This run uses the IHP SG13G2 PDK with a modified .lib file. The gates' delay, capacitance and power values were changed, so the results differ from those of the original IHP SG13G2. The other PDK files (.lef, .gds, wire RC) are unchanged.

**src/rtl/ssd_scanner.sv**
```systemverilog
// ssd_scanner: multiplexed seven-segment driver for a common-anode display.
// A processor value is accepted into a shadow register over a valid/ready
// port. It becomes visible only at a frame boundary, so a frame never shows
// a mix of old and new digits.
`timescale 1ns/1ps

module ssd_scanner #(
    parameter int unsigned DIGITS      = 8,
    parameter int unsigned REFRESH_DIV = 131072
) (
    input  logic              clk,
    input  logic              rst,
    input  logic              wr_valid,
    output logic              wr_ready,
    input  logic [31:0]       wr_data,
    input  logic              blank_lz,
    input  logic [DIGITS-1:0] dp_mask,
    output logic [DIGITS-1:0] anode,
    output logic [6:0]        cathode,
    output logic              dp,
    output logic              frame_tick
);

    localparam int unsigned PS_W  = $clog2(REFRESH_DIV);
    localparam int unsigned IDX_W = (DIGITS > 1) ? $clog2(DIGITS) : 1;

    localparam logic [PS_W-1:0]  PS_LAST  = PS_W'(REFRESH_DIV - 1);
    localparam logic [IDX_W-1:0] IDX_LAST = IDX_W'(DIGITS - 1);

    logic [PS_W-1:0]   prescaler;
    logic [IDX_W-1:0]  digit_idx;
    logic [31:0]       shadow;
    logic [31:0]       display;
    logic              pending;

    logic              step;
    logic              boundary;
    logic              xfer;

    logic [DIGITS-1:0] upper_zero;
    logic              zero_run;
    logic [31:0]       nib_shift;
    logic [3:0]        cur_nib;
    logic              blank_cur;

    logic [DIGITS-1:0] anode_nxt;
    logic [6:0]        cathode_nxt;
    logic              dp_nxt;

    // Active-low segment pattern {g,f,e,d,c,b,a} for one hex nibble.
    function automatic logic [6:0] hex_to_seg(input logic [3:0] nib);
        case (nib)
            4'h0:    return 7'h40;
            4'h1:    return 7'h79;
            4'h2:    return 7'h24;
            4'h3:    return 7'h30;
            4'h4:    return 7'h19;
            4'h5:    return 7'h12;
            4'h6:    return 7'h02;
            4'h7:    return 7'h78;
            4'h8:    return 7'h00;
            4'h9:    return 7'h10;
            4'hA:    return 7'h08;
            4'hB:    return 7'h03;
            4'hC:    return 7'h46;
            4'hD:    return 7'h21;
            4'hE:    return 7'h06;
            default: return 7'h0E;
        endcase
    endfunction

    assign step     = (prescaler == PS_LAST);
    assign boundary = step && (digit_idx == IDX_LAST);
    assign wr_ready = ~pending;
    assign xfer     = wr_valid && wr_ready;

    // Refresh prescaler and digit scan counter.
    always_ff @(posedge clk or negedge rst) begin
        if (!rst) begin
            prescaler <= '0;
            digit_idx <= '0;
        end else if (step) begin
            prescaler <= '0;
            digit_idx <= (digit_idx == IDX_LAST) ? '0 : digit_idx + 1'b1;
        end else begin
            prescaler <= prescaler + 1'b1;
        end
    end

    // Shadow capture on handshake; commit to the visible value at a frame boundary.
    // A transfer can only happen while nothing is pending, so a transfer
    // and a commit never compete in the same cycle.
    always_ff @(posedge clk or negedge rst) begin
        if (!rst) begin
            shadow  <= '0;
            display <= '0;
            pending <= 1'b0;
        end else if (xfer) begin
            shadow  <= wr_data;
            pending <= 1'b1;
        end else if (boundary && pending) begin
            display <= shadow;
            pending <= 1'b0;
        end
    end

    // One-cycle pulse following each frame boundary edge.
    always_ff @(posedge clk or negedge rst) begin
        if (!rst) begin
            frame_tick <= 1'b0;
        end else begin
            frame_tick <= boundary;
        end
    end

    // Per-digit flag: this nibble and every more-significant nibble are zero.
    always_comb begin
        upper_zero = '0;
        zero_run   = 1'b1;
        for (int unsigned k = 0; k < DIGITS; k++) begin
            zero_run = zero_run && (display[4*(DIGITS-1-k) +: 4] == 4'h0);
            upper_zero[DIGITS-1-k] = zero_run;
        end
    end

    // Decode the current digit into next anode/cathode/dp values.
    always_comb begin
        nib_shift   = display >> {digit_idx, 2'b00};
        cur_nib     = nib_shift[3:0];
        blank_cur   = blank_lz && (digit_idx != '0) && upper_zero[digit_idx];
        anode_nxt   = '1;
        cathode_nxt = 7'h7F;
        dp_nxt      = 1'b1;
        if (!blank_cur) begin
            anode_nxt   = ~(DIGITS'(1) << digit_idx);
            cathode_nxt = hex_to_seg(cur_nib);
            dp_nxt      = ~dp_mask[digit_idx];
        end
    end

    // Registered display drive lines.
    always_ff @(posedge clk or negedge rst) begin
        if (!rst) begin
            anode   <= '1;
            cathode <= 7'h7F;
            dp      <= 1'b1;
        end else begin
            anode   <= anode_nxt;
            cathode <= cathode_nxt;
            dp      <= dp_nxt;
        end
    end

endmodule

```
**config.mk**
```make
export PLATFORM = ihp-sg13g2
export DESIGN_NAME = ssd_scanner
export DESIGN_NICKNAME = d
export VERILOG_FILES = /design/src/rtl/ssd_scanner.sv
export SDC_FILE = /design/constraint.sdc
export NUM_CORES = 1
export LEC_CHECK = 0
export BUFFER_PORTS_ARGS = -buffer_cell sg13g2_buf_2
export CAP_MARGIN = 20
export CORE_UTILIZATION = 30
export CTS_CLUSTER_DIAMETER = 150
export DETAILED_ROUTE_END_ITERATION = 16
export LIB_FILES = /design/modified/sg13g2_stdcell_typ_1p20V_25C.lib
export PLACE_DENSITY = 0.45
export SLEW_MARGIN = 5
export SYNTH_ARGS = -nofsm -noshare
export SYNTH_HDL_FRONTEND = slang
export SYNTH_SLANG_ARGS = --single-unit
```
**constraint.sdc**
```tcl
create_clock -name clk -period 2.38 [get_ports clk]
set_clock_uncertainty 0.15 [all_clocks]
set_input_delay 0.357 -clock clk [delete_from_list [all_inputs] [get_ports clk]]
set_output_delay 0.357 -clock clk [all_outputs]
set_load 0.05 [all_outputs]
```
**ihp-sg13g2_excerpts/config.mk**
```make
# From ihp-sg13g2/config.mk (excerpt)
# The design's config.mk overrides what is set with ?=.
export DONT_USE_CELLS += \
sg13g2_lgcp_1 \
sg13g2_sighold \
sg13g2_slgcp_1 \
sg13g2_dfrbp_2
export IO_PLACER_V ?= Metal2
export IO_PLACER_H ?= Metal3
export MIN_ROUTING_LAYER    ?= Metal2
export MAX_ROUTING_LAYER    ?= Metal5
```
**ihp-sg13g2_excerpts/tech.lef**
```lef
# From ihp-sg13g2/lef/sg13g2_tech.lef (excerpt)
LAYER Metal1
  TYPE ROUTING ;
  DIRECTION HORIZONTAL ;
  PITCH 0.42 ;
  WIDTH 0.16 ;
END Metal1
LAYER Metal2
  TYPE ROUTING ;
  DIRECTION VERTICAL ;
  PITCH 0.48 ;
  WIDTH 0.20 ;
END Metal2
LAYER Metal3
  TYPE ROUTING ;
  DIRECTION HORIZONTAL ;
  PITCH 0.42 ;
  WIDTH 0.20 ;
END Metal3
LAYER Metal4
  TYPE ROUTING ;
  DIRECTION VERTICAL ;
  PITCH 0.48 ;
  WIDTH 0.20 ;
END Metal4
LAYER Metal5
  TYPE ROUTING ;
  DIRECTION HORIZONTAL ;
  PITCH 0.42 ;
  WIDTH 0.20 ;
END Metal5
# From ihp-sg13g2/lef/sg13g2_stdcell.lef (excerpt)
SITE CoreSite
  CLASS CORE ;
  SIZE 0.48 BY 3.78 ;
END CoreSite
```
**ihp-sg13g2_excerpts/setRC.tcl**
```tcl
# From ihp-sg13g2/setRC.tcl (excerpt)
# Resistance in kohm and capacitance in pF, per um of wire. Final timing uses extracted values instead.
set_layer_rc -layer Metal2 -resistance 2.53519E-03 -capacitance 1.69121E-04
set_layer_rc -layer Metal3 -resistance 1.54329E-03 -capacitance 1.82832E-04
set_layer_rc -layer Metal4 -resistance 6.31424E-04 -capacitance 1.66454E-04
set_layer_rc -layer Metal5 -resistance 6.84051E-04 -capacitance 8.57431E-05
set_wire_rc -signal -resistance 2.07259E-03 -capacitance 1.73072E-04
set_wire_rc -clock -resistance 2.48603E-03 -capacitance 1.44812E-04
```
**ihp-sg13g2_excerpts/modified/cells.lib**
```liberty
/* modified .lib: these are not the original PDK's values */
/* Excerpt of the modified library that the flow read. It holds, for a selection of cell families,
   the type with the most instances after synthesis of run 1. Some cells of the worst setup path
   after synthesis of run 1 are included. Delay tables are given for some arcs of that path, cut to
   the rows and columns near its slews and loads. Where several tables fit an arc's edges, the
   slowest sets its delay; tables that set no delay on this path are left out. Further tables are
   examples, with their first few index points only. Other cells, attributes and tables are omitted.
   */
/* /design/modified/sg13g2_stdcell_typ_1p20V_25C.lib (modified) */
library (sg13g2_stdcell_typ_1p20V_25C) {
  delay_model : table_lookup;
  capacitive_load_unit (1,pf);
  leakage_power_unit : "1pW";
  time_unit : "1ns";
  voltage_unit : "1V";
  nom_voltage : 1.2;
  power_lut_template (POWER_7x7ds1) {
    variable_1 : input_transition_time;
    variable_2 : total_output_net_capacitance;
  }
  lu_table_template (TIMING_DELAY_7x7ds1) {
    variable_1 : input_net_transition;
    variable_2 : total_output_net_capacitance;
  }
  power_lut_template (passive_POWER_7x1ds1) {
    variable_1 : input_transition_time;
  }
  cell (sg13g2_a21oi_1) {
    area : 9.072;
    cell_leakage_power : 198.045;
    pin (Y) {
      direction : "output";
      function : "!((A1*A2)+B1)";
      max_capacitance : 0.3;
      timing () {
        related_pin : "A1";
        timing_sense : negative_unate;
        timing_type : combinational;
        cell_rise (TIMING_DELAY_7x7ds1) {
          index_1 ("0.0186, 0.0966");
          index_2 ("0.001, 0.0234, 0.039");
          values ( \
            "0.0445647, 0.169768, 0.255299", \
            "0.0690154, 0.200604, 0.286538" \
          );
        }
      }
    }
    pin (A1) {
      direction : "input";
      capacitance : 0.00265225;
    }
    pin (A2) {
      direction : "input";
      capacitance : 0.00268355;
    }
    pin (B1) {
      direction : "input";
      capacitance : 0.0025329;
    }
  }
  cell (sg13g2_and2_1) {
    area : 9.072;
    cell_leakage_power : 200.911;
    pin (X) {
      direction : "output";
      function : "(A*B)";
      max_capacitance : 0.3;
    }
    pin (A) {
      direction : "input";
      capacitance : 0.00231373;
    }
    pin (B) {
      direction : "input";
      capacitance : 0.00230787;
    }
  }
  cell (sg13g2_and4_2) {
    area : 16.3296;
    pin (X) {
      direction : "output";
      function : "(A*B*C*D)";
      max_capacitance : 0.6;
      timing () {
        related_pin : "A";
        timing_sense : positive_unate;
        timing_type : combinational;
        cell_rise (TIMING_DELAY_7x7ds1) {
          index_1 ("0.0966, 0.174, 0.3294");
          index_2 ("0.001, 0.0468");
          values ( \
            "0.186422, 0.293128", \
            "0.216695, 0.32422", \
            "0.264233, 0.374817" \
          );
        }
      }
    }
    pin (A) {
      direction : "input";
      capacitance : 0.00216004;
    }
    pin (B) {
      direction : "input";
      capacitance : 0.00226825;
    }
    pin (C) {
      direction : "input";
      capacitance : 0.00226625;
    }
    pin (D) {
      direction : "input";
      capacitance : 0.00227236;
    }
  }
  cell (sg13g2_buf_1) {
    area : 7.2576;
    cell_leakage_power : 132.38;
    pin (X) {
      direction : "output";
      function : "A";
      max_capacitance : 0.3;
    }
    pin (A) {
      direction : "input";
      capacitance : 0.00235393;
    }
  }
  cell (sg13g2_buf_8) {
    area : 23.5872;
    pin (X) {
      direction : "output";
      function : "A";
      max_capacitance : 2.4;
      timing () {
        related_pin : "A";
        timing_sense : positive_unate;
        timing_type : combinational;
        cell_rise (TIMING_DELAY_7x7ds1) {
          index_1 ("0.174, 0.3294, 0.6408");
          index_2 ("0.001, 0.1872, 0.312");
          values ( \
            "0.134835, 0.221452, 0.271183", \
            "0.175382, 0.267087, 0.316416", \
            "0.231288, 0.333887, 0.382414" \
          );
        }
      }
    }
    pin (A) {
      direction : "input";
      capacitance : 0.00890841;
    }
  }
  cell (sg13g2_dfrbpq_1) {
    area : 48.9888;
    cell_leakage_power : 888.298;
    pin (Q) {
      direction : "output";
      function : "IQ";
      max_capacitance : 0.3;
      timing () {
        related_pin : "CLK";
        timing_sense : non_unate;
        timing_type : rising_edge;
        cell_rise (TIMING_DELAY_7x7ds1) {
          index_1 ("0.0186, 0.0966");
          index_2 ("0.001, 0.0234");
          values ( \
            "0.223526, 0.316825", \
            "0.277253, 0.371374" \
          );
        }
      }
    }
    pin (CLK) {
      direction : "input";
      capacitance : 0.0026312;
      internal_power () {
        rise_power (passive_POWER_7x1ds1) {
          index_1 ("0.0186, 0.0966");
          values ( \
            "0.0082851, 0.00799537" \
          );
        }
      }
    }
    pin (D) {
      direction : "input";
      capacitance : 0.00134864;
    }
    pin (RESET_B) {
      direction : "input";
      capacitance : 0.00483233;
    }
    ff (IQ,IQN) {
      clear : "RESET_B'";
      clocked_on : "CLK";
      next_state : "D";
    }
  }
  cell (sg13g2_inv_1) {
    area : 5.4432;
    cell_leakage_power : 146.797;
    pin (Y) {
      direction : "output";
      function : "!(A)";
      max_capacitance : 0.3;
      timing () {
        related_pin : "A";
        timing_sense : negative_unate;
        timing_type : combinational;
        cell_rise (TIMING_DELAY_7x7ds1) {
          index_1 ("0.0186, 0.0966");
          index_2 ("0.001, 0.0234, 0.039");
          values ( \
            "0.0211816, 0.0874438, 0.131981", \
            "0.0410284, 0.1312, 0.177512" \
          );
        }
      }
    }
    pin (A) {
      direction : "input";
      capacitance : 0.00263805;
    }
  }
  cell (sg13g2_mux2_1) {
    area : 18.144;
    cell_leakage_power : 460.654;
    pin (X) {
      direction : "output";
      function : "(!S*A0)+(S*A1)";
      max_capacitance : 0.3;
      timing () {
        related_pin : "S";
        timing_sense : negative_unate;
        timing_type : combinational;
        when : "(A0 * !A1)";
        cell_fall (TIMING_DELAY_7x7ds1) {
          index_1 ("0.0186, 0.0966");
          index_2 ("0.001, 0.0234, 0.039");
          values ( \
            "0.137221, 0.202637, 0.238403", \
            "0.170272, 0.235617, 0.271504" \
          );
        }
      }
      internal_power () {
        related_pin : "S";
        rise_power (POWER_7x7ds1) {
          index_1 ("0.0186, 0.0966, 0.174");
          index_2 ("0.001, 0.0234, 0.039");
          values ( \
            "0.00571837, 0.00595814, 0.00597547", \
            "0.00566082, 0.00588844, 0.00592523", \
            "0.00564116, 0.00582418, 0.00586299" \
          );
        }
      }
    }
    pin (A0) {
      direction : "input";
      capacitance : 0.00269713;
    }
    pin (A1) {
      direction : "input";
      capacitance : 0.00279807;
    }
    pin (S) {
      direction : "input";
      capacitance : 0.0048988;
    }
  }
  cell (sg13g2_nand2_1) {
    area : 7.2576;
    cell_leakage_power : 146.242;
    pin (Y) {
      direction : "output";
      function : "!(A*B)";
      max_capacitance : 0.3;
    }
    pin (A) {
      direction : "input";
      capacitance : 0.0024819;
    }
    pin (B) {
      direction : "input";
      capacitance : 0.00256118;
    }
  }
  cell (sg13g2_nand3_1) {
    area : 9.072;
    pin (Y) {
      direction : "output";
      function : "!(A*B*C)";
      max_capacitance : 0.3;
      timing () {
        related_pin : "B";
        timing_sense : negative_unate;
        timing_type : combinational;
        cell_fall (TIMING_DELAY_7x7ds1) {
          index_1 ("0.0966, 0.174, 0.3294");
          index_2 ("0.001, 0.0234");
          values ( \
            "0.0729568, 0.20522", \
            "0.0887219, 0.234242", \
            "0.109979, 0.283845" \
          );
        }
      }
    }
    pin (A) {
      direction : "input";
      capacitance : 0.0024766;
    }
    pin (B) {
      direction : "input";
      capacitance : 0.00258816;
    }
    pin (C) {
      direction : "input";
      capacitance : 0.00256209;
    }
  }
  cell (sg13g2_nor2_1) {
    area : 7.2576;
    cell_leakage_power : 150.092;
    pin (Y) {
      direction : "output";
      function : "!(A+B)";
      max_capacitance : 0.3;
    }
    pin (A) {
      direction : "input";
      capacitance : 0.00331434;
    }
    pin (B) {
      direction : "input";
      capacitance : 0.00318178;
    }
  }
  cell (sg13g2_nor2_2) {
    area : 10.8864;
    pin (Y) {
      direction : "output";
      function : "!(A+B)";
      max_capacitance : 0.3;
      timing () {
        related_pin : "B";
        timing_sense : negative_unate;
        timing_type : combinational;
        cell_rise (TIMING_DELAY_7x7ds1) {
          index_1 ("0.174, 0.3294");
          index_2 ("0.001, 0.0234");
          values ( \
            "0.0577958, 0.1503", \
            "0.0714169, 0.190647" \
          );
        }
      }
    }
    pin (A) {
      direction : "input";
      capacitance : 0.00632562;
    }
    pin (B) {
      direction : "input";
      capacitance : 0.00610871;
    }
  }
  cell (sg13g2_o21ai_1) {
    area : 9.072;
    cell_leakage_power : 301.403;
    pin (Y) {
      direction : "output";
      function : "!((A1+A2)*B1)";
      max_capacitance : 0.3;
      timing () {
        related_pin : "A1";
        timing_sense : negative_unate;
        timing_type : combinational;
        cell_rise (TIMING_DELAY_7x7ds1) {
          index_1 ("0.0186, 0.0966, 0.174");
          index_2 ("0.001, 0.0234");
          values ( \
            "0.0634994, 0.212446", \
            "0.0905809, 0.24323", \
            "0.10819, 0.269577" \
          );
        }
      }
    }
    pin (A1) {
      direction : "input";
      capacitance : 0.00310183;
    }
    pin (A2) {
      direction : "input";
      capacitance : 0.00307335;
    }
    pin (B1) {
      direction : "input";
      capacitance : 0.00295286;
    }
  }
  cell (sg13g2_or3_1) {
    area : 12.7008;
    cell_leakage_power : 269.45;
    pin (X) {
      direction : "output";
      function : "(A+B+C)";
      max_capacitance : 0.3;
      timing () {
        related_pin : "A";
        timing_sense : positive_unate;
        timing_type : combinational;
        cell_rise (TIMING_DELAY_7x7ds1) {
          index_1 ("0.0186, 0.0966");
          index_2 ("0.001, 0.0234, 0.039");
          values ( \
            "0.0593919, 0.121621, 0.161834", \
            "0.0970066, 0.159599, 0.199775" \
          );
        }
      }
    }
    pin (A) {
      direction : "input";
      capacitance : 0.00267206;
    }
    pin (B) {
      direction : "input";
      capacitance : 0.00260346;
    }
    pin (C) {
      direction : "input";
      capacitance : 0.00247517;
    }
  }
  cell (sg13g2_xnor2_1) {
    area : 14.5152;
    cell_leakage_power : 373.953;
    pin (Y) {
      direction : "output";
      function : "!(A^B)";
      max_capacitance : 0.3;
      timing () {
        related_pin : "A";
        timing_sense : non_unate;
        timing_type : combinational;
        cell_rise (TIMING_DELAY_7x7ds1) {
          index_1 ("0.0186, 0.0966, 0.174");
          index_2 ("0.001, 0.0234");
          values ( \
            "0.0886656, 0.303856", \
            "0.133559, 0.35629", \
            "0.161447, 0.401578" \
          );
        }
      }
      internal_power () {
        related_pin : "B";
        rise_power (POWER_7x7ds1) {
          index_1 ("0.0186, 0.0966, 0.174");
          index_2 ("0.001, 0.0234, 0.039");
          values ( \
            "0.00739783, 0.00736709, 0.00719925", \
            "0.00708425, 0.00723086, 0.00719523", \
            "0.00708944, 0.00724383, 0.00719269" \
          );
        }
      }
    }
    pin (A) {
      direction : "input";
      capacitance : 0.00624019;
    }
    pin (B) {
      direction : "input";
      capacitance : 0.00564802;
    }
  }
}
```
The following results are with the modified .lib, not the original.
; ---- The excerpt's cells in the synthesized netlist of run 1
[synth_cell_usage]
columns = cell, count, total_area_um2
row1 = dfrbpq_1, 102, 4996.9
row2 = mux2_1, 65, 1179.4
row3 = inv_1, 24, 130.6
row4 = nand2_1, 22, 159.7
row5 = nor2_1, 20, 145.2
row6 = xnor2_1, 15, 217.7
row7 = nand3_1, 14, 127.0
row8 = a21oi_1, 10, 90.7
row9 = buf_1, 10, 72.6
row10 = o21ai_1, 8, 72.6
row11 = buf_8, 6, 141.5
row12 = and2_1, 5, 45.4
row13 = or3_1, 4, 50.8
row14 = and4_2, 1, 16.3
row15 = nor2_2, 1, 10.9
row16 = other types (17), 65, 894.4
row17 = all cells, 372, 8351.6

; ---- Worst setup path after synthesis of run 1, arc by arc
; Ideal clock, no wire load.
[synth_launch]
kind = reg-to-reg
launch_clk_at_ns = 0.0000
[synth_path_arcs]
columns = cell, arc, edges, input_slew_ns, fanout, output_load_pF, arc_delay_ns
row1 = dfrbpq_1, CLK->Q, rise->rise, 0.0000, 5, 0.0163, 0.2744
row2 = and4_2, A->X, rise->rise, 0.1086, 4, 0.0138, 0.2210
row3 = nand4_1, D->Y, rise->fall, 0.0683, 4, 0.0182, 0.2183
row4 = nor2_2, B->Y, fall->rise, 0.2140, 7, 0.0217, 0.1531
row5 = nand3_1, B->Y, rise->fall, 0.1291, 4, 0.0177, 0.1824
row6 = nor3_2, C->Y, fall->rise, 0.1594, 6, 0.0420, 0.2639
row7 = buf_8, A->X, rise->rise, 0.2781, 10, 0.0494, 0.1854
row8 = mux2_1, S->X, rise->fall, 0.0552, 1, 0.0014, 0.1538
[synth_capture]
t_arrival_ns = 1.6524
t_required_ns = 2.0560
path_slack_ns = 0.4036

The following results are with the modified .lib, not the original.
==> impl_results.md, run 1 <==
* CTS Root Buffer Type: sg13g2_buf_8
* Post-cts hold buffer count at 0
* Ys Warns at 1
* Wire length of the first global-routing pass at around 22000 um
* Number of top-level design ports at 62
* Number of pins with negative max-slew slack in the final report at 0
* First-iteration detailed-routing DRC count at slightly below 100
* Core Rows at 43
* Number of max-fanout violations in the final report at 1
* Final standard cell utilization of the core at 36.47%
* Required time at the worst-slack endpoint at ~2.4 ns
* Total die area at roughly 41000 um2
* Post-synthesis instance total at 372
* Violated checks: fanout limit
* Sink Count at between 100 and 150
* #FFs+latches synth at 102
* Wirelength per Cell at around 28 um
* Post-synthesis compound-gate area fraction at roughly 3.9%
* Most instantiated flip-flop cell in the synthesis netlist: sg13g2_dfrbpq_1
* Well-Tap Cells at 0
* Cells on Worst Hold Path at 2
* Cell area power density at between 300 and 400 nW/um2
* Endpoints failing hold at 0
* Post-Syn Nets at between 400 and 500
* Most utilized layer in the global route result: Metal2
* Fraction of synthesized area in multiplexers at 16.66%
* Diodes inserted at 0
* Reg2reg setup slack at approximately 0.33 ns
* Pin count of the biggest net entering global routing at 17
* Clock buffer depth at 2
* Cell chain of the critical path: and4_2 > nand4_1 > nor2_2 > nand3_1 > nor3_2 > buf_2 > mux2_1
* Post-CTS resize count at 0
* Number of port buffers at 61
* Horizontal die dimension at 201.9 um
* Launch instance of the worst min-delay path: wr_data[3]
* Final setup TNS at 0 ns
* Worst Reg-to-Reg Cells at 7
* Leading cell type in the layout, fill and taps excluded: sg13g2_dfrbpq_1
* Headroom to the max-slew limit at a little under nine tenths
* Maximum fanout along the worst path at 8
* Summed instance area of the synthesized netlist at approximately 8400 um2
* Tmin final at 2.047 ns
* Part of the cycle the worst path needs at a little under nine tenths
* CTS tree: built
* Multi-input gate area in the final layout at 3010 um2
* Fraction of Metal3 tracks used by global routing at between 8 and 9%
* Sequential element share of the synthesized area at between 50% and 60%
* Leak at about 2500 nW
* Routability-driven placement congestion ratio at 0.5124
* Commonest cells after routing, fill and taps aside: 102 x sg13g2_dfrbpq_1, 76 x sg13g2_buf_2, 65 x sg13g2_mux2_1, 41 x sg13g2_buf_1, 24 x sg13g2_inv_1
* DRC errors left at 0
* Startpoint of the lowest-slack register-to-register path: prescaler[0]
* Maximum VDD drop at 7636 uV
* Std-Cell Core Area at about 27000 um2
* Worst Max-Slew Pin Slew at ~0.34 ns
* Mean cell area of the mapped netlist at about 22 um2
* Antenna violations before repair at 0
* Half-perimeter wire length after detailed placement at approximately 11000 um
* Vias in the first global route at around 3300
* GRT overflow at 0
* Distinct cells, synth at 32
* P&R area growth vs syn at 18.23%
* Slowest Stage Delay on Critical Path at roughly 0.32 ns
* Die span in y at ~200 um
* Hold endpoint: shadow[3]
* Startpoint Class: flip-flop
* Worst setup path start: prescaler[0]
* Global Route Metal2 Usage at 10.33%
* Post-synthesis share of cell area spent on and, or, nand and nor gates at around an eighth
* Cell type group with the largest total delay on the critical path: simple AND/OR/NAND/NOR gates
* Synthesized-area fraction occupied by xor and xnor cells at 3.302%
* Count of fill cells added during filler insertion at between 1500 and 2000
* RSZ-0062 raised after global routing: no
* Source-to-sink clock delay at the later pin of the worst-skew pair at approximately 0.35 ns
* Setup Viol. Count Final at 0
* Combined flip-flop and latch cell area at between 4000 and 5000 um2
* Sort of element at the end of the critical path: flip-flop
* Total CTS buffers at 17
* Max-cap violations at 0
* Global-route total usage across every layer at under 10%
* Via density per instance at ~6.1
* Data arrival time of the worst path at roughly 2.1 ns
* Initial Utilization at between 30% and 40%
* Critical path class: reg2reg
* Run status: complete, but fails checks
* Fraction of layout cells with a size suffix above 1 at between 20% and 30%
* CTS clock-pin slew for the worst setup and hold paths at roughly 0.03 ns
* Number of nets at the end of the flow at 526
* Reg-to-reg critical path endpoint: display[29]
* Achievable frequency at between 400 and 500 MHz
* Count of buffer and inverter cells on the critical path at 1
* Via count of the routed design at roughly 3000
* Hold WC Path Type: in2reg
* Largest family of logic cells by synthesized area: multiplexers
* H-tree Lvls at 4
* GR Metal4 Demand/Resource at 0%
* First-pass DRT Iterations at 4
* Final antenna-violating net count at 0
* Critical-path top delay cell: sg13g2_dfrbpq_1
* Post-CTS Setup Repair Bufs at 0
* Final routed wirelength across all metal layers at approximately 14000 um
worst max-delay path by stage:
stage | end | cells after the start
after floorplan | display[18] | 7
after global placement | display[16] | 7
after detailed placement | display[29] | 7
after CTS | display[29] | 7
after global routing | display[18] | 7
final | display[29] | 7
per-stage QoR:
stage / instance area [um2] / setup slack (ns) / std cells / total power, mW / hold slack, ns
2_1_floorplan: 8352 / 0.4036 / 372 / 1.774 / 0.2274
3_3_place_gp: 9034 / 0.3504 / 463 / 1.827 / 0.2444
3_5_place_dp: 9034 / 0.2785 / 463 / 1.828 / 0.2531
4_1_cts: 9874 / 0.2548 / 490 / 3.195 / 0.04263
5_1_grt: 9874 / 0.1080 / 490 / 3.260 / 0.03886
6_report: 9874 / 0.3327 / 490 / 3.157 / 0.06833
routing by layer:
layer,share of wire (%),routed length [um]
Metal5,0,0
Metal2,48,6730
Metal4,0.26,36
Metal3,51,7184
cells by family after synthesis:
logic type	after synthesis
AND/OR/NAND/NOR	109
AO/OA/AOI/OAI	30
buffers and inverters	40
flip-flops	102
XOR/XNOR	19
multiplexers	72
cells in the mapped netlist (2+ instances only):
library cell	instances	area share, %
sg13g2_nor2_1	20	1.7
sg13g2_buf_1	10	0.87
sg13g2_nor4_1	10	1.3
sg13g2_dfrbpq_1	102	60
sg13g2_nand3_1	14	1.5
sg13g2_or4_1	3	0.52
sg13g2_nor3_1	4	0.43
sg13g2_a21o_1	3	0.46
sg13g2_and3_1	2	0.30
sg13g2_o21ai_1	8	0.87
sg13g2_xnor2_1	15	2.6
sg13g2_or3_1	4	0.61
sg13g2_and2_1	5	0.54
sg13g2_and4_1	2	0.35
sg13g2_buf_8	6	1.7
sg13g2_inv_1	24	1.6
sg13g2_or2_1	2	0.22
sg13g2_xor2_1	4	0.70
sg13g2_a221oi_1	7	1.2
sg13g2_nand2b_1	6	0.65
sg13g2_nor2b_1	3	0.33
sg13g2_a21oi_1	10	1.1
sg13g2_mux2_2	3	0.72
sg13g2_mux2_1	65	14
sg13g2_nand3b_1	3	0.46
sg13g2_nand2_1	22	1.9
sg13g2_nand4_1	6	0.78
sg13g2_mux4_1	4	1.8
sg13g2_a22oi_1	2	0.26
where the power goes:
part / switching (mW) / internal (mW)
combinational: 0.0343 / 0.0271
sequential: 0.00991 / 1.74
clock: 0.496 / 0.852
total: 0.540 / 2.61
worst reg2reg max path, delay by kind of cell, from the launching register on:
family | cells | stage delay, ns
AND/OR/NAND/NOR | 5 | 0.98
buffers and inverters | 1 | 0.26
multiplexers | 1 | 0.19
flip-flops | 1 | 0.32
state kept, by name, indices dropped and copies added, names as in the netlist:
signal / flops
anode: 8
cathode: 7
digit_idx: 3
display: 32
dp: 1
frame_tick: 1
pending: 1
prescaler: 17
shadow: 32
final cells by class:
type                       instances  area share, %
timing repair buffer             107          9.078
sequential                       102          50.61
multi-input combinational        230          30.49
clock buffer                      27          8.508
inverter                          24          1.323
(Power assumes the default switching activity.)
==> run 2: changes to the inputs <==
--- a/config.mk
+++ b/config.mk
@@ -10,6 +10,7 @@
 export CORE_UTILIZATION = 30
 export CTS_CLUSTER_DIAMETER = 150
 export DETAILED_ROUTE_END_ITERATION = 16
+export HOLD_SLACK_MARGIN = 0.1
 export LIB_FILES = /design/modified/sg13g2_stdcell_typ_1p20V_25C.lib
 export PLACE_DENSITY = 0.45
 export SLEW_MARGIN = 5
The following results are with the modified .lib, not the original.
==> run 2 against run 1 <==
The flow still finishes with violations (fanout limit). Design area up 5.5%. Worst setup slack improved by 0.0029 ns. Fmax up 0.14%. Critical path depth did not move. Global-route usage hardly changed. Total power is 0.79% higher. Non-clock buffer count grew 33. Clock power hardly changed. Die area unchanged. First-iteration DRC count increased by 29%. Critical path type unchanged. Largest cell class unchanged. Largest power group unchanged.
==> impl_results.md, run 2 (synthesized netlist as in run 1, its figures left out) <==
* Number of max-fanout violations in the final report at 1
* Via count of the routed design at 3106
* Final setup TNS at 0 ns
* Maximum fanout along the worst path at 8
* Vias in the first global route at 3441
* Violated checks: fanout limit
* Number of port buffers at 61
* Part of the cycle the worst path needs at around 86%
* Cell area power density at 305.6 nW/um2
* Tmin final at ~2 ns
* Die span in y at ~200 um
* Antenna violations before repair at 0
* Half-perimeter wire length after detailed placement at about 11000 um
* Headroom to the max-slew limit at between 80% and 90%
* Initial Utilization at 30.85%
* Data arrival time of the worst path at approximately 2.1 ns
* Total die area at ~41000 um2
* Clock buffer depth at 2
* CTS tree: built
* Switching component of the power at between 500 and 600 uW
* Wirelength per Cell at roughly 27 um
* Total CTS buffers at 17
* H-tree Lvls at 4
* Number of nets at the end of the flow at 559
* Largest registers in the final layout: display (32), shadow (32), prescaler (17)
* Setup Viol. Count Final at 0
* Internal power consumption at roughly 2.6 mW
* Source-to-sink clock delay at the later pin of the worst-skew pair at around 0.35 ns
* Maximum VDD drop at around 4600 uV
* Std-Cell Core Area at approximately 27000 um2
* Final antenna-violating net count at 0
* Via density per instance at approximately 5.9
* Portion of total power attributed to the clock network at between 40% and 50%
* Core Rows at between 40 and 50
* Achievable frequency at ~500 MHz
* Diodes inserted at 0
* Sequential share of power at between 50% and 60%
* Switching power share of the total at roughly 17%
* Critical-path top delay cell: sg13g2_dfrbpq_1
* Gate power share at under 10%
* Number of pins with negative max-slew slack in the final report at 0
* Worst Reg-to-Reg Cells at 7
* Hold WC Path Type: in2async
* Final routed wirelength across all metal layers at 14040 um
* GRT overflow at 0
* CTS Root Buffer Type: sg13g2_buf_8
* Wire length of the first global-routing pass at 22310 um
* Leak at 2448 nW
* First-pass DRT Iterations at 4
* Slowest Stage Delay on Critical Path at about 0.32 ns
* DRC errors left at 0
* Reg-to-reg critical path endpoint: display[29]
* Sink Count at roughly 100
* Max-cap violations at 0
* Horizontal die dimension at 201.9 um
* Global-route total usage across every layer at under 10%
* RSZ-0062 raised after global routing: no
* Number of top-level design ports at 62
* First-iteration detailed-routing DRC count at between 100 and 150
* Fraction of layout cells with a size suffix above 1 at 18.93%
* Required time at the worst-slack endpoint at approximately 2.4 ns
* Placed cell areas at 9034 um2
* P&R area growth vs syn at 24.68%
* Critical path class: reg2reg
* Reg2reg setup slack at between 0.3 and 0.4 ns
* Commonest cells after routing, fill and taps aside: 102 x sg13g2_dfrbpq_1, 76 x sg13g2_buf_2, 65 x sg13g2_mux2_1, 41 x sg13g2_buf_1, 33 x sg13g2_dlygate4sd3_1
* Routability-driven placement congestion ratio at roughly 0.51
* Leading cell type in the layout, fill and taps excluded: sg13g2_dfrbpq_1
* CTS clock-pin slew for the worst setup and hold paths at 0.03 ns
* Run status: complete, but fails checks
* Well-Tap Cells at 0
* Post-route design area at approximately 10000 um2
* Sort of element at the end of the critical path: flip-flop
* Count of fill cells added during filler insertion at between 1500 and 2000
* Pin count of the biggest net entering global routing at 17
* Endpoints failing hold at 0
* Worst Max-Slew Pin Slew at roughly 0.37 ns
* Startpoint of the lowest-slack register-to-register path: prescaler[0]
* Cell chain of the critical path: and4_2 > nand4_1 > nor2_2 > nand3_1 > nor3_2 > buf_2 > mux2_1
* Startpoint Class: flip-flop
-- run 2: cell count changes in the layout (fill, tap and decap cells not counted) --
cell	before	now
sg13g2_dlygate4sd3_1	0	33
-- run 2: critical path, delay by kind of cell (launching register included) --
family	cells	cell delay [ns]
buf+inv	1	0.25
flops	1	0.32
mux	1	0.19
simple gates	5	0.98
-- run 2: timing repair --
| item | in CTS | in global routing |
|---|---|---|
| hold buffers | 33 | 0 |
| resized for setup | 0 | 0 |
| endpoints found under the hold margin | 33 | 0 |
| setup buffers | 0 | 0 |
-- run 2: metal layers --
metal / GRT usage (%) / routed length [um]
Metal3: 8.748 / 7133
Metal2: 10.50 / 6795
Metal5: 0 / 0
Metal4: 0 / 111
-- run 2: power by group through the flow --
| stage | sequential [mW] | clock, mW | combinational (mW) |
|---|---|---|---|
| after floorplan | 1.76 | 0 | 0.0137 |
| after global placement | 1.77 | 0 | 0.0618 |
| after detailed placement | 1.77 | 0 | 0.0626 |
| after CTS | 1.75 | 1.39 | 0.0893 |
| after global routing | 1.75 | 1.44 | 0.0970 |
| final | 1.75 | 1.35 | 0.0879 |
-- run 2: per-stage QoR --
step	hold WS [ns]	util (%)	power, mW	std cells	worst slack [ns]
floorplan	0.2274	-	1.774	372	0.4036
global placement	0.2444	33.37	1.827	463	0.3504
detailed placement	0.2531	33.37	1.828	463	0.2785
CTS	0.1912	38.46	3.221	523	0.2548
global route	0.1949	38.46	3.288	523	0.1080
finish	0.1969	38.46	3.182	523	0.3356
-- run 2: cell type report --
| type | instances | area (um2) | share of cell area, % |
|---|---|---|---|
| Clock buffer | 27 | 840.1 | 8.068 |
| Timing Repair Buffer | 140 | 1435 | 13.78 |
| Sequential cell | 102 | 4997 | 47.99 |
| Multi-Input combinational cell | 230 | 3010 | 28.91 |
| Inverter | 24 | 130.6 | 1.255 |
-- run 2: worst max-delay path by stage --
| stage | startpoint | endpoint | slack, ns | depth (start not counted) |
|---|---|---|---|---|
| floorplan | prescaler[0] | display[18] | 0.40 | 7 |
| detailed placement | prescaler[0] | display[29] | 0.28 | 7 |
| global route | prescaler[0] | display[18] | 0.11 | 7 |
| CTS | prescaler[0] | display[29] | 0.25 | 7 |
| finish | prescaler[0] | display[29] | 0.34 | 7 |
| global placement | prescaler[0] | display[16] | 0.35 | 7 |
==> run 3: changes to the inputs <==
--- a/config.mk
+++ b/config.mk
@@ -5,6 +5,7 @@
 export SDC_FILE = /design/constraint.sdc
 export NUM_CORES = 1
 export LEC_CHECK = 0
+export ABC_AREA = 1
 export BUFFER_PORTS_ARGS = -buffer_cell sg13g2_buf_2
 export CAP_MARGIN = 20
 export CORE_UTILIZATION = 30
@@ -12,7 +13,7 @@
 export DETAILED_ROUTE_END_ITERATION = 16
 export HOLD_SLACK_MARGIN = 0.1
 export LIB_FILES = /design/modified/sg13g2_stdcell_typ_1p20V_25C.lib
-export PLACE_DENSITY = 0.45
+export PLACE_DENSITY = 0.44
 export SLEW_MARGIN = 5
 export SYNTH_ARGS = -nofsm -noshare
 export SYNTH_HDL_FRONTEND = slang
The following results are with the modified .lib, not the original.
==> run 3 against run 2 <==
The run still ends with fanout limit unresolved. Synthesized cell count increased by 26%. Non-clock buffer count grew 18. Flip-flop and latch count did not move. Fmax decreased by 5.4%. Global-route usage rose by 0.63 points. Clock power is essentially flat. Final cell count rose by 20%. First-iteration DRC count is 20% higher. Sequential share of layout area fell by 1.9 points. Combinational power grew 9.9%. Worst hold slack got worse by 0.011 ns. Sequential power is essentially flat.
==> impl_results.md, run 3 <==
* Critical path class: reg2reg
* Antenna violations before repair at 0
* Die span in y at around 200 um
* P&R area growth vs syn at 23.87%
* First-iteration detailed-routing DRC count at approximately 150
* Critical-path top delay cell: sg13g2_dfrbpq_2
* Leading post-synthesis cells by instance count: 102 x sg13g2_dfrbpq_1, 61 x sg13g2_nand2_2, 55 x sg13g2_inv_1, 37 x sg13g2_nand2_1, 36 x sg13g2_nand4_1
* Pin count of the biggest net entering global routing at 17
* Internal power consumption at 2.666 mW
* Total power of the final layout at 3.220 mW
* CTS tree: built
* Hold WC Path Type: in2reg
* Wirelength per Cell at between 20 and 30 um
* Most instantiated flip-flop cell in the synthesis netlist: sg13g2_dfrbpq_1
* Headroom to the max-slew limit at 87.02%
* First-pass DRT Iterations at 4
* Summed instance area of the synthesized netlist at 8758 um2
* Distinct cells, synth at 28
* Vias in the first global route at around 3900
* Leading area contributor after synthesis: sg13g2_dfrbpq_1
* Count of buffer and inverter cells on the critical path at 2
* Required time at the worst-slack endpoint at roughly 2.4 ns
* Combined flip-flop and latch cell area at around 5000 um2
* Switching component of the power at between 500 and 600 uW
* Multi-input gate area in the final layout at between 3000 and 4000 um2
* Post-synthesis share of cell area spent on and, or, nand and nor gates at 21.55%
* Maximum VDD drop at slightly below 4000 uV
* Achievable frequency at approximately 460 MHz
* Number of max-fanout violations in the final report at 1
* DRC errors left at 0
* Most used standard cell by instance count after synthesis: sg13g2_dfrbpq_1
* Leading cell type in the layout, fill and taps excluded: sg13g2_dfrbpq_1
* Total die area at 42380 um2
* Post-synthesis instance total at about 470
* Via density per instance at 5.717
* Post-route design area at ~11000 um2
* CTS clock-pin slew for the worst setup and hold paths at 0.03 ns
* Source-to-sink clock delay at the later pin of the worst-skew pair at 0.37 ns
* Fraction of synthesized area in multiplexers at under 10%
* Switching power share of the total at roughly 17%
* Data arrival time of the worst path at roughly 2.2 ns
* Maximum fanout along the worst path at 7
* Post-synthesis compound-gate area fraction at under 10%
* Final routed wirelength across all metal layers at approximately 16000 um
* Via count of the routed design at about 3600
* Number of top-level design ports at 62
* Part of the cycle the worst path needs at approximately 90%
* Fraction of Metal3 tracks used by global routing at 9.284%
* Mean cell area of the mapped netlist at 18.67 um2
* Number of pins with negative max-slew slack in the final report at 0
* GRT overflow at 0
* Cell chain of the critical path: nand2_2 > nor3_2 > nand4_1 > nor3_2 > nand4_1 > nor2b_2 > nand4_1 > nor2b_2 > nand3_1 > buf_4 > buf_2 > nand2_2 > nand2_2
* Largest family of logic cells by synthesized area: simple AND/OR/NAND/NOR gates
* Tmin final at 2.162 ns
* Setup Viol. Count Final at 0
* Run status: complete, but fails checks
* Portion of total power attributed to the clock network at a little over two fifths
* Half-perimeter wire length after detailed placement at between 10000 and 15000 um
* Sequential share of power at between 50 and 60%
* Count of fill cells added during filler insertion at roughly 1800
* Commonest cells after routing, fill and taps aside: 101 x sg13g2_dfrbpq_1, 76 x sg13g2_buf_2, 61 x sg13g2_nand2_2, 55 x sg13g2_inv_1, 53 x sg13g2_buf_1
* Sequential element share of the synthesized area at a little under three fifths
* Cell area power density at roughly 300 nW/um2
* Cell types with the largest area share after synthesis: sg13g2_dfrbpq_1 57%, sg13g2_nand2_2 7.6%, sg13g2_mux2_1 6.6%
* Sort of element at the end of the critical path: flip-flop
* Total CTS buffers at 17
* Global-route total usage across every layer at about 5.4%
* CTS Root Buffer Type: sg13g2_buf_8
* Initial Utilization at 30.90%
* Startpoint Class: flip-flop
* Wire length of the first global-routing pass at between 20000 and 30000 um
* Final antenna-violating net count at 0
* Worst Max-Slew Pin Slew at 0.3254 ns
* Fraction of layout cells with a size suffix above 1 at around a quarter
* Well-Tap Cells at 0
* Non-filler cells, final at ~630
* H-tree Lvls at 4
* Core Rows at 44
* Post-Syn Nets at just over 500
* Violated checks: fanout limit
* GR Metal4 Demand/Resource at 0%
* Gate power share at under 10%
* Largest registers in the final layout: display (32), shadow (32), prescaler (17)
* Ys Warns at 1
* Max-cap violations at 0
* Global Route Metal2 Usage at around 13%
* Sink Count at a little over 100
* Cell type group with the largest total delay on the critical path: simple AND/OR/NAND/NOR gates
* Endpoints failing hold at 0
* Number of port buffers at 61
* Diodes inserted at 0
* Std-Cell Core Area at approximately 28000 um2
* #FFs+latches synth at 102
* Placed cell areas at roughly 9400 um2
* Synth top area share at roughly 57%
* Routability-driven placement congestion ratio at slightly below 0.5
* Most utilized layer in the global route result: Metal2
* Count of placed standard cells including taps at 561
* Leak at between 2000 and 3000 nW
* Number of nets at the end of the flow at between 600 and 700
* Horizontal die dimension at approximately 210 um
* Synthesized-area fraction occupied by xor and xnor cells at under 10%
* Slowest Stage Delay on Critical Path at between 0.2 and 0.3 ns
* Clock buffer depth at 2
run 3: cell types whose count changed in the layout (fill, tap and decap cells not counted), moves of 8 or more:
cell	change
sg13g2_nor2_1	+10
sg13g2_nand3_1	-8
sg13g2_buf_1	+12
sg13g2_mux2_1	-33
sg13g2_nand2_2	+61
sg13g2_a21oi_1	+8
sg13g2_nand2_1	+15
sg13g2_o21ai_1	+12
sg13g2_inv_1	+31
sg13g2_xnor2_1	-8
sg13g2_nand4_1	+30
run 3: cell type report:
type / instances / share of cell area [%]
clock buffers: 27 / 7.744
repair buffers: 158 / 14.92
flip-flops and latches: 102 / 46.08
multi-input cells: 287 / 28.50
inverters: 55 / 2.760
run 3: logic make-up after synthesis:
kind of cell | after synthesis
and+or+nand+nor | 197
AOI/OAI and AO/OA | 50
buffers and inverters | 80
xor gates and xnor gates | 8
muxes | 32
DFF | 102
run 3: layer usage:
metal / routed length, um / share of wire, %
Metal5: 0 / 0
Metal4: 238 / 1.5
Metal3: 7742 / 48
Metal2: 8264 / 51
run 3: through the flow:
step	hold WS, ns	TNS (ns)	util [%]	setup slack, ns
after floorplan	0.1922	0	-	0.4348
after global placement	0.2040	0	33.03	0.1971
after detailed placement	0.2071	0	33.03	0.1650
after CTS	0.1677	0	37.89	0.1239
after global routing	0.1676	-0.05254	38.28	-0.01345
final	0.1862	0	38.28	0.2179
run 3: power by group through the flow:
stage                     registers, mW  logic, mW  clock network, mW
after CTS                          1.78     0.0980               1.39
after global placement             1.80     0.0699                  0
final                              1.78     0.0966               1.35
after floorplan                    1.79     0.0200                  0
after global routing               1.78      0.108               1.45
after detailed placement           1.80     0.0709                  0
run 3: final timing paths:
path / cells after the start / to / start / slack [ns]
worst max-delay path: 13 / display[15] / prescaler[1] / 0.22
worst min-delay path: 5 / dp / dp_mask[7] / 0.19
worst max register to register: 13 / display[15] / prescaler[1] / 0.22
worst min register to register: 2 / prescaler[15] / prescaler[15] / 0.22
max in group asynchronous: 3 / display[24] / rst / 1.30
min in group asynchronous: 2 / display[28] / rst / 0.40
run 3: timing repair:
item                       CTS  global route
hold buffers                33             0
setup endpoints to repair    0            31
resized for setup            0            10
setup buffers                0             8
hold endpoints to repair    33             0
run 3: tightest hold or removal path, cell delays in order:
cell and delay [ns]:
sg13g2_buf_2 0.07, sg13g2_a221oi_1 0.10, sg13g2_o21ai_1 0.06, sg13g2_o21ai_1 0.04, sg13g2_inv_1 0.03
